--- config.mk ---
export PLATFORM = asap7
export DESIGN_NAME = mesh_out_arbiter
export DESIGN_NICKNAME = d
export VERILOG_FILES = /design/src/rtl/mesh_pkg.sv /design/src/rtl/rr_pick.sv /design/src/rtl/mesh_out_arbiter.sv
export SDC_FILE = /design/constraint.sdc
export NUM_CORES = 1
export LEC_CHECK = 0
export ABC_AREA = 1
export BUFFER_PORTS_ARGS = -buffer_cell BUFx2_ASAP7_75t_R
export CAP_MARGIN = 20
export CORE_ASPECT_RATIO = 2
export CORE_UTILIZATION = 40
export CORNER = TC
export CTS_CLUSTER_DIAMETER = 5
export DETAILED_ROUTE_END_ITERATION = 8
export PLACE_DENSITY_LB_ADDON = 0.2
export SLEW_MARGIN = 30
export SYNTH_ARGS = -nofsm -noshare
export SYNTH_HDL_FRONTEND = slang
export SYNTH_HIERARCHICAL = 1
export SYNTH_MINIMUM_KEEP_SIZE = 0
export SYNTH_SLANG_ARGS = --single-unit
--- constraint.sdc ---
# times in ps, capacitances in fF
create_clock -name clk -period 635 [get_ports clk]
set_input_delay 0 -clock clk [delete_from_list [all_inputs] [get_ports clk]]
set_output_delay 0 -clock clk [all_outputs]
set_load 10 [all_outputs]
--- src/rtl/mesh_pkg.sv ---
// Shared definitions for the mesh router: packet type, port indices, FSM states.
package mesh_pkg;

    localparam int PCKG_SZ = 40;
    localparam int NUM_PORTS = 5;

    typedef logic [PCKG_SZ-1:0] pkt_t;

    localparam int PORT_N = 0;
    localparam int PORT_S = 1;
    localparam int PORT_E = 2;
    localparam int PORT_W = 3;
    localparam int PORT_L = 4;

    // Output register occupancy; the FULL encoding doubles as the pndng flag.
    typedef enum logic {
        EMPTY = 1'b0,
        FULL  = 1'b1
    } outState_e;

    // Width of an index into n items; never zero so single-item buses stay legal.
    function automatic int idxWidth(input int n);
        return (n > 1) ? $clog2(n) : 1;
    endfunction

endpackage

--- src/rtl/rr_pick.sv ---
// Rotating priority encoder: first requester after ptr_i, wrapping modulo N.
module rr_pick
    import mesh_pkg::*;
#(
    parameter int N  = 5,
    parameter int IW = idxWidth(N)
) (
    input  logic [N-1:0]  req_i,
    input  logic [IW-1:0] ptr_i,
    output logic [IW-1:0] winner_o,
    output logic          any_o
);

    int idx;

    // Scan ptr+1, ptr+2, ... and keep the first set request found.
    always_comb begin
        winner_o = '0;
        any_o    = 1'b0;
        idx      = 0;
        for (int k = 1; k <= N; k++) begin
            idx = (int'(ptr_i) + k) % N;
            if (!any_o && req_i[idx]) begin
                winner_o = IW'(idx);
                any_o    = 1'b1;
            end
        end
    end

endmodule

--- src/rtl/mesh_out_arbiter.sv ---
// Per-output-port scheduler: round-robin picks an input FIFO head into a
// one-entry output register presented downstream with the pndng/pop handshake.
module mesh_out_arbiter
    import mesh_pkg::*;
#(
    parameter int pckg_sz = 40,
    parameter int NUM_IN  = 5,
    parameter int CNT_W   = 16
) (
    input  logic                        clk,
    input  logic                        reset,
    input  logic [NUM_IN-1:0]           req,
    input  logic [NUM_IN*pckg_sz-1:0]   data_in,
    output logic [NUM_IN-1:0]           pop,
    output logic [pckg_sz-1:0]          data_out,
    output logic                        pndng,
    input  logic                        popin,
    output logic [idxWidth(NUM_IN)-1:0] grant_id,
    output logic [CNT_W-1:0]            pkt_cnt
);

    localparam int IW = idxWidth(NUM_IN);

    outState_e          state_q, state_d;
    logic [pckg_sz-1:0] data_q, data_d;
    logic [IW-1:0]      grant_q, grant_d;
    logic [IW-1:0]      ptr_q, ptr_d;
    logic [CNT_W-1:0]   cnt_q, cnt_d;

    logic          free;
    logic          anyReq;
    logic [IW-1:0] winner;

    rr_pick #(
        .N  (NUM_IN),
        .IW (IW)
    ) u_pick (
        .req_i    (req),
        .ptr_i    (ptr_q),
        .winner_o (winner),
        .any_o    (anyReq)
    );

    // Next-state: drain on popin, refill from the winner whenever the register frees up.
    always_comb begin
        free    = (state_q == EMPTY) || popin;
        pop     = '0;
        state_d = state_q;
        data_d  = data_q;
        grant_d = grant_q;
        ptr_d   = ptr_q;
        cnt_d   = cnt_q;

        if ((state_q == FULL) && popin) begin
            cnt_d   = cnt_q + CNT_W'(1);
            state_d = EMPTY;
        end

        if (free && anyReq) begin
            state_d = FULL;
            data_d  = data_in[int'(winner)*pckg_sz +: pckg_sz];
            grant_d = winner;
            ptr_d   = winner;
            if (!reset) begin
                pop = NUM_IN'(1) << winner;
            end
        end
    end

    // Output register, round-robin pointer and delivery counter.
    always_ff @(posedge clk or posedge reset) begin
        if (reset) begin
            state_q <= EMPTY;
            data_q  <= '0;
            grant_q <= '0;
            ptr_q   <= IW'(NUM_IN - 1);
            cnt_q   <= '0;
        end else begin
            state_q <= state_d;
            data_q  <= data_d;
            grant_q <= grant_d;
            ptr_q   <= ptr_d;
            cnt_q   <= cnt_d;
        end
    end

    assign pndng    = (state_q == FULL);
    assign data_out = data_q;
    assign grant_id = grant_q;
    assign pkt_cnt  = cnt_q;

endmodule

# Yosys cells after proc, flatten, opt, wreduce, memory -nomap -nowiden
# Index checks and enable logic that the tools add are counted.
# op_classes
addsub,6
n_mul,1
n_div,5
order_cmp,5
n_shift,2
mux,29
n_bitwise,1
n_reduce_logical,12
# ops
operator,count
$shiftx A200 B10 Y40,1
$lt A32 B5 Y1 const B,5
$mod A32 B4 Y32 const B,5
$mux W1,17
$add A16 B1 Y16 const B,1
$bmux W1 S3,5
$mux W3,5
$mux W5,2
$add A3 B2 Y4 const B,2
$add A3 B3 Y4 const B,2
$logic_and A1 B1 Y1,6
$mul A3 B3 Y6 const B,1
$shl A1 B3 Y5 const A,1
$add A3 B1 Y4 const B,1
$logic_not A1 Y1,4
$reduce_bool A2 Y1,1
$logic_or A1 B1 Y1,1
$not A1 Y1,1
# word_totals
reg_bits,63
out_inout_bits,65
wordCells,66

# Longest topological paths before layout
# Gate-level depths: netlist (run 1).
# depth
depth_word,21
mapped_depth,20

# Cells and area by module
# The synthesis (run 1) kept the hierarchy.
# by_module_without_submodules
mod,n_inst,cells_each,area_each_um2
mesh_out_arbiter,1,490,65.902
rr_pick,1,135,13.166

# Worst setup path before layout (run 1)
# OpenSTA, ideal clock, no wires.
# synth_path
path_kind,register to output
start,register ptr_q[2]
end,output port pop[4]
arrival_ps,482.1
setup_slack_ps,152.9
path_stages_with_launch,18
path_cell_list,DFFASRHQNx1 > INVx1 > BUFx12f > XOR2x1 > NAND2x1 > AOI21x1 > NOR2x1 > OAI21x1 > NOR2x2 > NAND2x2 > NOR2x2 > NAND3x1 > NAND2x1 > NOR2x1 > NAND2x1 > INVx1 > BUFx2 > AND3x1
# synth_between
elab_chain_cells,21
elab_cells_between_ends,47
# synth_lines
element,line,source
"start, declared",mesh_out_arbiter.sv:27,"logic [IW-1:0] ptr_q, ptr_d;"
"start signal, assigned",mesh_out_arbiter.sv:76,ptr_q <= IW'(NUM_IN - 1);
"start signal, assigned",mesh_out_arbiter.sv:82,ptr_q <= ptr_d;
$add A3 B1 Y4,rr_pick.sv:22,idx = (int'(ptr_i) + k) % N;
$mod A32 B4 Y32,rr_pick.sv:22,
$bmux W1 S3,rr_pick.sv:23,if (!any_o && req_i[idx]) begin
$mux W1 (implied by the code) (2 in a row),rr_pick.sv:23,
$mux W1,rr_pick.sv:23,
$logic_not A1 Y1,rr_pick.sv:23,
$logic_and A1 B1 Y1,rr_pick.sv:23,
$mux W1,rr_pick.sv:23,
[... 5 more ...],--,
$mux W1,rr_pick.sv:23,
$logic_not A1 Y1,rr_pick.sv:23,
$logic_and A1 B1 Y1,rr_pick.sv:23,
$mux W3 *,rr_pick.sv:23,
named net winner[0],mesh_out_arbiter.sv:32,logic [IW-1:0] winner;
$shl A1 B3 Y5 *,mesh_out_arbiter.sv:65,pop = NUM_IN'(1) << winner;
$mux W5 *,mesh_out_arbiter.sv:64,if (!reset) begin
$mux W5 *,mesh_out_arbiter.sv:59,if (free && anyReq) begin
"end, declared",mesh_out_arbiter.sv:14,"output logic [NUM_IN-1:0] pop,"
# The timed path passes the listed nets; every way through them passes the cells marked *. The select of a mux whose other input is x is not followed.

# Final worst setup path (run 1)
# layout_path
start,register ptr_q[2]
end,output port pop[1]
# Same word-level chain as after synthesis.

==> insert_results.sql, run 1 <==
INSERT INTO impl_metrics (metric_group, metric, value, unit) VALUES
('synthesis', 'synthCells', '625', ''),
('sta', 'maxSlewViolCount', '0', ''),
('place', 'buffer_ports.inserted', '272', ''),
('sta', 'final_min_period_over_clock_period', '92.1', '%'),
('floorplan', 'die_h', '21.9', 'um'),
('worst_setup_path', 'r2r_cells', '20', ''),
('worst_setup_path', 'cp.required', '635', 'ps'),
('worst_setup_path', 'cp_top_family', 'simple AND/OR/NAND/NOR gates', ''),
('floorplan', 'design.portCount', '273', ''),
('clock_network', 'clk_sink_count', '61', ''),
('routing', 'm3RoutedLength', '1.46', 'mm'),
('worst_setup_path', 'crit_path_cell_trace', 'INVx2 -> INVx3 -> NOR2x1 -> NAND2x1 -> AND2x2 -> INVx1 -> OAI21x1 -> NOR2x1 -> OAI21x1 -> NAND3x1 -> NOR2x1 -> NOR2x1 -> NAND2x1 -> INVx1 -> NOR2x1 -> BUFx6f -> AND4x1 -> BUFx2', ''),
('routing', 'route.vias.total', '8260', ''),
('layout', 'finalNetCount', '1434', ''),
('routing', 'detailedRoute.firstIterationViolations', '95', ''),
('floorplan', 'dieArea', '261', 'um^2'),
('floorplan', 'floorplan.core_area', '195', 'um^2'),
('synthesis', 'synthesis.yosys.warnings', '33', ''),
('worst_setup_path', 'timing.critical_path.buf_inv', '6', ''),
('sta', 'maxSlewHeadroom', '58.9', '%'),
('worst_setup_path', 'timing.rr.start', 'ptr_q[2]', ''),
('synthesis', 'synth_seq_area_share', '29.2', '%'),
('synthesis', 'yosys_register_bits', '61', ''),
('layout', 'num_antenna_cells', '0', ''),
('clock_network', 'clk_latency', '64', 'ps'),
('worst_setup_path', 'timing.critical_path.fanout_max', '29', ''),
('layout', 'areaGrowthSynthToFinish', '59.8', '%'),
('worst_setup_path', 'cpPeakStageDelay', '60', 'ps'),
('sta', 'fin_skew', '4.26', 'ps'),
('sta', 'final_critical_period', '585', 'ps'),
('sta', 'rsz0062_at_grt', 'no', ''),
('worst_setup_path', 'setup.worst_path.end_class', 'primary output', ''),
('routing', 'drt_wl_total', '2.67', 'mm'),
('routing', 'routedWlPerCell', '1.94', 'um'),
('floorplan', 'core.rowCount', '73', ''),
('floorplan', 'initial_core_utilization', '40.6', '%'),
('routing', 'drt-m2-wl', '772', 'um'),
('worst_setup_path', 'worst_setup_ep', 'pop[1]', ''),
('sta', 'fmaxAchievable', '1.71', 'GHz'),
('worst_setup_path', 'timing.rr.end', 'data_out[26]', ''),
('clock_network', 'clock_tree.root_cell', 'BUFx4_ASAP7_75t_R', ''),
('routing', 'ant_nets', '0', ''),
('clock_network', 'max-clock-path-buffers', '2', ''),
('sta', 'setup_tns', '0', 'ps'),
('floorplan', 'die_w', '11.9', 'um'),
('sta', 'finalHoldViolCount', '0', ''),
('routing', 'avgViaCountPerCell', '6.00', ''),
('sta', 'holdWs', '8.29', 'ps'),
('worst_setup_path', 'worst-endpoint-arrival', '585', 'ps'),
('global_routing', 'grt_pass1_wl', '4.00', 'mm'),
('clock_network', 'ctsHtreeMaxLevel', '3', ''),
('worst_setup_path', 'worstSetupStartpoint', 'ptr_q[2]', ''),
('clock_network', 'cts_post_setup_buffers_inserted', '0', ''),
('synthesis', 'synth.cell_area', '79.1', 'um^2'),
('place', 'gp_congestion', '0.553', ''),
('worst_setup_path', 'timing_worst_setup_path_type', 'reg -> out', ''),
('sta', 'setup_viol', '0', ''),
('clock_network', 'cts_inserted_buffers', '9', ''),
('global_routing', 'via_count_of_the_first_global_routing_pass', '8143', ''),
('worst_setup_path', 'rrSetupSlack', '57', 'ps'),
('status', 'outcome', 'finished clean', ''),
('clock_network', 'cts.clk_slew.worst_paths', '21', 'ps'),
('routing', 'm4RoutedLength', '251', 'um'),
('synthesis', 'synth_cell_types', '29', ''),
('synthesis', 'syn-mean-instance-area', '0.127', 'um^2'),
('place', 'dp_hpwl', '1.96', 'mm'),
('layout', 'utilization', '64.9', '%'),
('global_routing', 'grt_start_max_net_pins', '52', ''),
('layout', 'final_layout_size_suffix_gt1_share', '54.4', '%'),
('min_path', 'hold_class', 'in -> reg', ''),
('worst_setup_path', 'critical_path_depth', '18', ''),
('global_routing', 'globalRoute.totalOverflow', '0', ''),
('global_routing', 'track_usage', '12.3', '%'),
('worst_setup_path', 'critPathLaunchType', 'flip-flop', ''),
('clock_network', 'cts_tree', 'built', ''),
('worst_setup_path', 'cp_slowest_cell', 'DFFASRHQNx1_ASAP7_75t_R', ''),
('routing', 'drc', '0', ''),
('sta', 'tightestPinTransition', '131', 'ps'),
('flow_run', 'maxCapViolations', '0', ''),
('worst_setup_path', 'critical-path-top-cell-by-count', 'NOR2x1_ASAP7_75t_R', ''),
('layout', 'final.fill_count', '1080', ''),
('routing', 'drt_pre_antenna_iters', '3', '');
stage by stage:
step | cell area (um^2) | worst slack (ps) | cells
final | 126 | 50.4 | 1376
after detailed placement | 104 | 82.5 | 1075
after global placement | 104 | 91.3 | 1075
after global routing | 126 | 18.6 | 1376
after floorplan | 81.7 | 153 | 685
after CTS | 121 | 16.8 | 1310
final cells by class:
| type | count | area [um^2] | share of cell area [%] |
|---|---|---|---|
| clock buffer | 13 | 1.57 | 1.25 |
| clock inverter | 2 | 0.175 | 0.139 |
| inverter | 98 | 4.53 | 3.59 |
| multi-input combinational | 426 | 48.1 | 38.1 |
| sequential | 61 | 23.1 | 18.3 |
| tap | 146 | 4.26 | 3.37 |
| tie | 61 | 2.67 | 2.11 |
| timing repair buffer | 569 | 41.9 | 33.1 |
worst min path at each step:
stage                     slack [ps]  cells after the start           end         start
after floorplan                    8                      2  data_out[28]  data_in[188]
after global placement            27                      3  data_out[22]  data_in[182]
after detailed placement          27                      3  data_out[25]  data_in[185]
after CTS                        -10                      5  data_out[21]  data_in[101]
after global routing               4                      6  data_out[19]   data_in[99]
final                              8                      6  data_out[19]   data_in[99]
tightest hold or removal path, delay by kind of cell:
family,cells,cell delay [ps]
buf+inv,3,50
compound gates,3,38
cell families (layout without fill, tap and decap cells):
kind of cell    count (synthesis)  count (layout)  synth area share [%]
xor+xnor                       12              12                  2.45
compound gates                254             254                  38.5
buf+inv                       137             682                  9.85
other cells                     1              61                0.0553
flops                          61              61                  29.2
simple gates                  160             160                  19.9
what timing repair did:
item                                    4_1_cts  5_1_grt
gates resized for setup                       0        3
endpoints found under the hold margin        68       22
hold buffers                                220       66
endpoints found under the setup margin        0        1
flip-flops by register name (all words and copies together) (netlist names):
signal / flops
data_out: 40
grant_id: 3
pkt_cnt: 16
pndng: 1
ptr_q: 1
cell usage in the layout (no fill, tap or decap), types with 2 or more instances in the layout:
cell	instances
BUFx2_ASAP7_75t_R	559
AOI21x1_ASAP7_75t_R	103
OAI21x1_ASAP7_75t_R	58
NAND2x2_ASAP7_75t_R	6
AO22x1_ASAP7_75t_R	80
BUFx4_ASAP7_75t_R	9
INVx2_ASAP7_75t_R	9
DFFASRHQNx1_ASAP7_75t_R	61
NAND3x1_ASAP7_75t_R	12
TIEHIx1_ASAP7_75t_R	61
OR3x1_ASAP7_75t_R	3
AND4x1_ASAP7_75t_R	4
INVx1_ASAP7_75t_R	86
AND3x1_ASAP7_75t_R	4
NOR2x1_ASAP7_75t_R	45
XNOR2x2_ASAP7_75t_R	2
OA21x2_ASAP7_75t_R	3
NAND2x1_ASAP7_75t_R	33
BUFx3_ASAP7_75t_R	7
INVx4_ASAP7_75t_R	4
XOR2x2_ASAP7_75t_R	9
AO21x1_ASAP7_75t_R	10
AND2x2_ASAP7_75t_R	48
BUFx10_ASAP7_75t_R	2
BUFx6f_ASAP7_75t_R	4
NOR2x2_ASAP7_75t_R	4
synthesized netlist by cell type (all sizes together):
library cell  count  share of area [%]
AND4              4               0.52
NOR3              1               0.37
BUF              39                4.2
NAND3            12                2.4
OR3               3               0.33
XOR2             10                2.0
NAND2            39                4.8
OA21              3               0.39
INV              98                5.6
DFFASRHQN        61                 29
AOI21           103                 15
AO22             80                 13
XNOR2             2               0.41
AND3              4               0.44
TIEHI             1              0.055
AO21             10                1.1
NOR2             49                5.7
OAI21            58                8.6
AND2             48                5.3
routing by layer:
metal	track usage, %	vias up	part of all wire, %
M5	5.76	0	7.0
M7	0	-	0
M6	0	0	0
M2	21.7	4284	29
M1	-	3240	-
M3	27.8	545	55
M4	3.86	191	9.4
Power of run 1 is left out: the tool's default activity adds up to more than one toggle a clock period on the data nets, which glitch-free logic cannot reach.
==> run 2, diff against run 1 <==
Settings changed: PLACE_DENSITY set to 0.71, PLACE_DENSITY_LB_ADDON 0.2 to not set.
==> run 2 against run 1 <==
  * First-iteration DRC count increased by 32%
  * Cell count rose by 0.36%
  * Worst setup slack got worse by 8.4 ps
  * Non-clock buffer count grew 4
  * Global-route usage shrank 0.34 points
  * Die area unchanged
  * Via count is 0.56% lower
  * Sequential cell count unchanged
  * Count of clock-buffer cells in the layout is 1 higher
  * Final area is 0.31% higher
  * Sequential share of layout area shrank 0.057 points
  * Critical path type unchanged
  * Largest cell class unchanged
==> insert_results.sql, run 2 (synthesized netlist as in run 1, its figures left out) <==
INSERT INTO impl_metrics (metric_group, metric, value, unit) VALUES
('routing', 'drt_pre_antenna_iters', '3', ''),
('layout', 'largest_register_ffs', '40', ''),
('clock_network', 'clk_latency', '63', 'ps'),
('sta', 'finalHoldViolCount', '0', ''),
('sta', 'setup_tns', '0', 'ps'),
('layout', 'utilization', '65.1', '%'),
('floorplan', 'dieArea', '261', 'um^2'),
('worst_setup_path', 'crit_path_cell_trace', 'INVx1 -> BUFx3 -> XOR2x2 -> AOI21x1 -> AOI21x1 -> NOR2x1 -> OAI21x1 -> NOR2x2 -> NAND3x1 -> NOR2x1 -> NOR2x1 -> NAND2x1 -> NOR2x1 -> NAND2x1 -> INVx2 -> BUFx6f -> AND3x1 -> BUFx2', ''),
('clock_network', 'clock_tree.root_cell', 'BUFx4_ASAP7_75t_R', ''),
('sta', 'fmaxAchievable', '1.69', 'GHz'),
('routing', 'drc', '0', ''),
('global_routing', 'via_count_of_the_first_global_routing_pass', '8182', ''),
('min_path', 'timing.hold.worst_path_depth', '6', ''),
('layout', 'final_layout_size_suffix_gt1_share', '54.5', '%'),
('routing', 'ant_nets', '0', ''),
('clock_network', 'cts.clk_slew.worst_paths', '21', 'ps'),
('floorplan', 'initial_core_utilization', '40.6', '%'),
('worst_setup_path', 'setup.worst_path.end_class', 'primary output', ''),
('sta', 'maxSlewHeadroom', '56.2', '%'),
('layout', 'final.fill_count', '1094', ''),
('worst_setup_path', 'cp_slowest_cell', 'DFFASRHQNx1_ASAP7_75t_R', ''),
('clock_network', 'max-clock-path-buffers', '2', ''),
('floorplan', 'core.rowCount', '73', ''),
('sta', 'tightestPinTransition', '140', 'ps'),
('layout', 'finalNetCount', '1438', ''),
('worst_setup_path', 'rrSetupSlack', '53', 'ps'),
('sta', 'final_min_period_over_clock_period', '93.4', '%'),
('sta', 'fin_skew', '3.92', 'ps'),
('routing', 'detailedRoute.firstIterationViolations', '125', ''),
('sta', 'setup_viol', '0', ''),
('worst_setup_path', 'worstSetupStartpoint', 'grant_id[1]', ''),
('routing', 'route.vias.total', '8214', ''),
('routing', 'avgViaCountPerCell', '5.95', ''),
('worst_setup_path', 'critPathLaunchType', 'flip-flop', ''),
('layout', 'multiInputGateArea', '48.1', 'um^2'),
('global_routing', 'grt_start_max_net_pins', '46', ''),
('status', 'outcome', 'finished clean', ''),
('routing', 'routedWlPerCell', '1.87', 'um'),
('sta', 'rsz0062_at_grt', 'no', ''),
('floorplan', 'die_w', '11.9', 'um'),
('worst_setup_path', 'timing.critical_path.fanout_max', '16', ''),
('clock_network', 'ctsHtreeMaxLevel', '3', ''),
('global_routing', 'track_usage', '11.9', '%'),
('worst_setup_path', 'timing.rr.end', 'data_out[33]', ''),
('layout', 'num_antenna_cells', '0', ''),
('flow_run', 'maxCapViolations', '0', ''),
('floorplan', 'design.portCount', '273', ''),
('worst_setup_path', 'timing_worst_setup_path_type', 'reg -> out', ''),
('layout', 'layout_common_cells', '561 x BUFx2_ASAP7_75t_R, 103 x AOI21x1_ASAP7_75t_R, 87 x INVx1_ASAP7_75t_R', ''),
('layout', 'design_area', '127', 'um^2'),
('worst_setup_path', 'cp.required', '635', 'ps'),
('min_path', 'min_delay_worst_endpoint', 'data_out[17]', ''),
('worst_setup_path', 'worst-endpoint-arrival', '593', 'ps'),
('clock_network', 'cts_tree', 'built', ''),
('worst_setup_path', 'cp_top_family', 'simple AND/OR/NAND/NOR gates', ''),
('clock_network', 'cts_inserted_buffers', '9', ''),
('worst_setup_path', 'r2r_cells', '20', ''),
('worst_setup_path', 'critical-path-top-cell-by-count', 'NOR2x1_ASAP7_75t_R', ''),
('floorplan', 'die_h', '21.9', 'um'),
('min_path', 'startpoint_of_the_most_critical_hold_path', 'data_in[57]', ''),
('min_path', 'hold_class', 'in -> reg', ''),
('layout', 'areaGrowthSynthToFinish', '60.3', '%'),
('place', 'dp_hpwl', '1.96', 'mm'),
('floorplan', 'floorplan.core_area', '195', 'um^2'),
('layout', 'regArea', '23.1', 'um^2'),
('worst_setup_path', 'timing.critical_path.buf_inv', '5', ''),
('sta', 'maxSlewViolCount', '0', ''),
('worst_setup_path', 'timing.rr.start', 'grant_id[1]', ''),
('place', 'gp_congestion', '0.538', ''),
('sta', 'final_critical_period', '593', 'ps'),
('global_routing', 'grt_pass1_wl', '3.93', 'mm'),
('clock_network', 'clk_sink_count', '61', ''),
('global_routing', 'globalRoute.totalOverflow', '0', ''),
('place', 'postPlaceCellArea', '104', 'um^2'),
('clock_network', 'cts_post_setup_buffers_inserted', '0', ''),
('routing', 'drt_wl_total', '2.59', 'mm'),
('worst_setup_path', 'cpPeakStageDelay', '56', 'ps'),
('layout', 'layout_commonest_cell', 'BUFx2_ASAP7_75t_R', ''),
('place', 'buffer_ports.inserted', '272', '');
run 2: area by class of cell:
cell class	count	share of cell area, %
tap	146	3.36
timing repair buffer	573	33.3
sequential	61	18.2
inverter	98	3.57
multi-input combinational	426	38.0
clock inverter	2	0.115
tie	61	2.11
clock buffer	14	1.38
run 2: per-stage QoR:
stage | hold WS [ps] | setup WS [ps] | instances
3_3_place_gp | 26.9 | 95.9 | 1077
4_1_cts | -6.54 | 22.2 | 1312
2_1_floorplan | 8.48 | 153 | 685
5_1_grt | 7.16 | 12.1 | 1381
6_report | 9.14 | 41.9 | 1381
3_5_place_dp | 27.2 | 88.3 | 1077
run 2: worst max-delay path by stage:
stage / to / slack, ps / cells after the start
finish: pop[4] / 42 / 18
global route: pop[4] / 12 / 18
CTS: pop[4] / 22 / 19
detailed placement: data_out[22] / 88 / 18
global placement: data_out[23] / 96 / 18
floorplan: pop[4] / 153 / 17
run 2: what timing repair did:
action | CTS | global route
endpoints found under the hold margin | 65 | 23
hold buffers | 219 | 69
gates resized for setup | 0 | 2
endpoints found under the setup margin | 0 | 1
run 2: layer usage:
layer  global-route usage (%)  vias to the layer above  wire, um
M6                          0                        0         0
M5                       5.77                        0       203
M3                       27.4                      536      1430
M4                       3.25                      206       230
M7                          0                        -         0
M2                       20.9                     4224       728
M1                          -                     3248         -
run 2: worst register-to-register path, stage delays in order (launching register included):
cell	delay, ps
DFFASRHQNx1_ASAP7_75t_R	56
INVx1_ASAP7_75t_R	29
BUFx3_ASAP7_75t_R	38
XOR2x2_ASAP7_75t_R	43
AOI21x1_ASAP7_75t_R	13
AOI21x1_ASAP7_75t_R	27
NOR2x1_ASAP7_75t_R	20
OAI21x1_ASAP7_75t_R	25
NOR2x2_ASAP7_75t_R	29
NAND3x1_ASAP7_75t_R	28
NOR2x1_ASAP7_75t_R	16
NOR2x1_ASAP7_75t_R	14
NAND2x1_ASAP7_75t_R	19
NOR2x1_ASAP7_75t_R	20
BUFx3_ASAP7_75t_R	55
AO22x1_ASAP7_75t_R	49
BUFx2_ASAP7_75t_R	20
OAI21x1_ASAP7_75t_R	9
BUFx2_ASAP7_75t_R	26
AOI21x1_ASAP7_75t_R	11
BUFx2_ASAP7_75t_R	18
Power of run 2 is left out for the same reason.
==> run 3, diff against run 2 <==
Settings changed: ABC_CLOCK_PERIOD_IN_PS set to 635, CORE_UTILIZATION 40 to 50, PLACE_DENSITY 0.71 to 0.85.
==> run 3 against run 2 <==
  * Maximum frequency shrank 1.2%
  * Worst setup slack lost 7.1 ps
  * Global-route usage grew 3.0 points
  * Sequential share of layout area grew 0.15 points
  * Via count grew 9.0%
  * Register-to-register slack lost 18 ps
  * Count of clock-buffer cells in the layout shrank 4
  * Largest cell class unchanged
==> insert_results.sql, run 3 (synthesized netlist as in run 1, its figures left out) <==
INSERT INTO impl_metrics (metric_group, metric, value, unit) VALUES
('worst_setup_path', 'worst-endpoint-arrival', '659', 'ps'),
('floorplan', 'die_w', '10.9', 'um'),
('global_routing', 'grt_pass1_wl', '4.10', 'mm'),
('floorplan', 'floorplan.core_area', '155', 'um^2'),
('place', 'dp_hpwl', '1.87', 'mm'),
('worst_setup_path', 'timing.critical_path.fanout_max', '16', ''),
('place', 'buffer_ports.inserted', '272', ''),
('min_path', 'hold_class', 'in -> reg', ''),
('clock_network', 'max-clock-path-buffers', '2', ''),
('clock_network', 'clock_tree.root_cell', 'BUFx4_ASAP7_75t_R', ''),
('layout', 'areaGrowthSynthToFinish', '59.0', '%'),
('place', 'gp_congestion', '0.597', ''),
('floorplan', 'dieArea', '215', 'um^2'),
('worst_setup_path', 'critPathLaunchType', 'flip-flop', ''),
('worst_setup_path', 'cp.required', '694', 'ps'),
('layout', 'layout.cells.non_filler', '1361', ''),
('sta', 'setup_tns', '0', 'ps'),
('status', 'outcome', 'finished clean', ''),
('sta', 'final_critical_period', '600', 'ps'),
('floorplan', 'die_h', '19.8', 'um'),
('worst_setup_path', 'timing_worst_setup_path_type', 'reg -> reg', ''),
('sta', 'tightestPinTransition', '199', 'ps'),
('global_routing', 'grt_start_max_net_pins', '58', ''),
('layout', 'finalNetCount', '1435', ''),
('clock_network', 'clk_latency', '63', 'ps'),
('sta', 'rsz0062_at_grt', 'no', ''),
('sta', 'setup_viol', '0', ''),
('global_routing', 'track_usage', '14.9', '%'),
('routing', 'ant_nets', '0', ''),
('clock_network', 'ctsHtreeMaxLevel', '3', ''),
('layout', 'layout_common_cells', '558 x BUFx2_ASAP7_75t_R, 103 x AOI21x1_ASAP7_75t_R, 86 x INVx1_ASAP7_75t_R', ''),
('sta', 'crit_path_setup_slack_layout', '34.9', 'ps'),
('floorplan', 'design.portCount', '273', ''),
('sta', 'fin_skew', '5.05', 'ps'),
('routing', 'detailedRoute.firstIterationViolations', '90', ''),
('layout', 'final_layout_size_suffix_gt1_share', '54.4', '%'),
('sta', 'final_min_period_over_clock_period', '94.5', '%'),
('floorplan', 'core.rowCount', '65', ''),
('clock_network', 'cts_tree', 'built', ''),
('place', 'place_worst_setup_slack', '63.3', 'ps'),
('sta', 'maxSlewHeadroom', '37.7', '%'),
('layout', 'num_antenna_cells', '0', ''),
('place', 'post-place-cells', '1060', ''),
('routing', 'drc', '0', ''),
('routing', 'routedWlPerCell', '2.15', 'um'),
('clock_network', 'cts_post_setup_buffers_inserted', '0', ''),
('routing', 'avgViaCountPerCell', '6.58', ''),
('layout', 'layout_commonest_cell', 'BUFx2_ASAP7_75t_R', ''),
('clock_network', 'cts.clk_slew.worst_paths', '24', 'ps'),
('routing', 'drt_pre_antenna_iters', '4', ''),
('sta', 'fmaxAchievable', '1.67', 'GHz'),
('global_routing', 'via_count_of_the_first_global_routing_pass', '8375', ''),
('worst_setup_path', 'setup.worst_path.end_class', 'flip-flop', ''),
('flow_run', 'maxCapViolations', '0', ''),
('sta', 'finalHoldViolCount', '0', ''),
('clock_network', 'cts_inserted_buffers', '9', ''),
('clock_network', 'clk_sink_count', '61', ''),
('routing', 'route.vias.total', '8957', ''),
('sta', 'maxSlewViolCount', '0', ''),
('global_routing', 'globalRoute.totalOverflow', '0', ''),
('routing', 'drt_wl_total', '2.92', 'mm'),
('sta', 'holdWs', '10.8', 'ps'),
('layout', 'largest_register_ffs', '40', ''),
('floorplan', 'initial_core_utilization', '50.9', '%');
-- run 3: final cells by class --
type                       instances  area (um^2)
multi-input combinational        426         48.1
tie                               61         2.67
timing repair buffer             570         41.9
clock buffer                      10         1.12
fill                             624         29.7
tap                              130         3.79
clock inverter                     5        0.423
inverter                          98         4.53
sequential                        61         23.1
-- run 3: routing by layer --
| layer | wire length [um] | up-vias | track usage [%] |
|---|---|---|---|
| M2 | 770 | 4595 | 26.8 |
| M5 | 267 | 0 | 8.06 |
| M1 | - | 3241 | - |
| M6 | 0 | 0 | 0 |
| M3 | 1570 | 888 | 33.6 |
| M4 | 315 | 233 | 3.69 |
| M7 | 0 | - | 0 |
-- run 3: path summary, 6_finish.rpt --
check	from	endpoint	slack, ps	cells after the start
worst max-delay path	ptr_q[2]	data_out[5]	35	20
worst min-delay path	data_in[49]	data_out[9]	11	6
worst max register to register	ptr_q[2]	data_out[5]	35	20
worst min register to register	pkt_cnt[9]	pkt_cnt[9]	64	1
max in group asynchronous	reset	ptr_q[2]	506	6
min in group asynchronous	reset	data_out[34]	16	6
-- run 3: critical path, stage by stage, from the launching register on --
cell	delay [ps]
DFFASRHQNx1_ASAP7_75t_R	62
INVx2_ASAP7_75t_R	34
XOR2x1_ASAP7_75t_R	53
NAND2x1_ASAP7_75t_R	18
AOI21x1_ASAP7_75t_R	26
NOR2x1_ASAP7_75t_R	20
OAI21x1_ASAP7_75t_R	26
NOR2x2_ASAP7_75t_R	30
NAND3x1_ASAP7_75t_R	27
NOR2x1_ASAP7_75t_R	17
NOR2x1_ASAP7_75t_R	14
NAND2x1_ASAP7_75t_R	18
INVx1_ASAP7_75t_R	22
NOR2x1_ASAP7_75t_R	50
BUFx3_ASAP7_75t_R	49
AO22x1_ASAP7_75t_R	35
BUFx2_ASAP7_75t_R	22
OAI21x1_ASAP7_75t_R	13
BUFx2_ASAP7_75t_R	21
AOI21x1_ASAP7_75t_R	8
BUFx2_ASAP7_75t_R	19
-- run 3: repair_timing --
action                                 in CTS  in global routing
setup endpoints to repair                   0                 10
gates resized for setup                     0                  4
endpoints found under the hold margin      48                 23
hold buffers                              218                 68
-- run 3: metrics by stage --
step	utilization (%)	area [um^2]
6_report	80.9	126
5_1_grt	80.9	126
4_1_cts	77.6	121
3_5_place_dp	66.4	103
3_3_place_gp	66.4	103
2_1_floorplan	-	81.7
Power of run 3 is left out for the same reason.
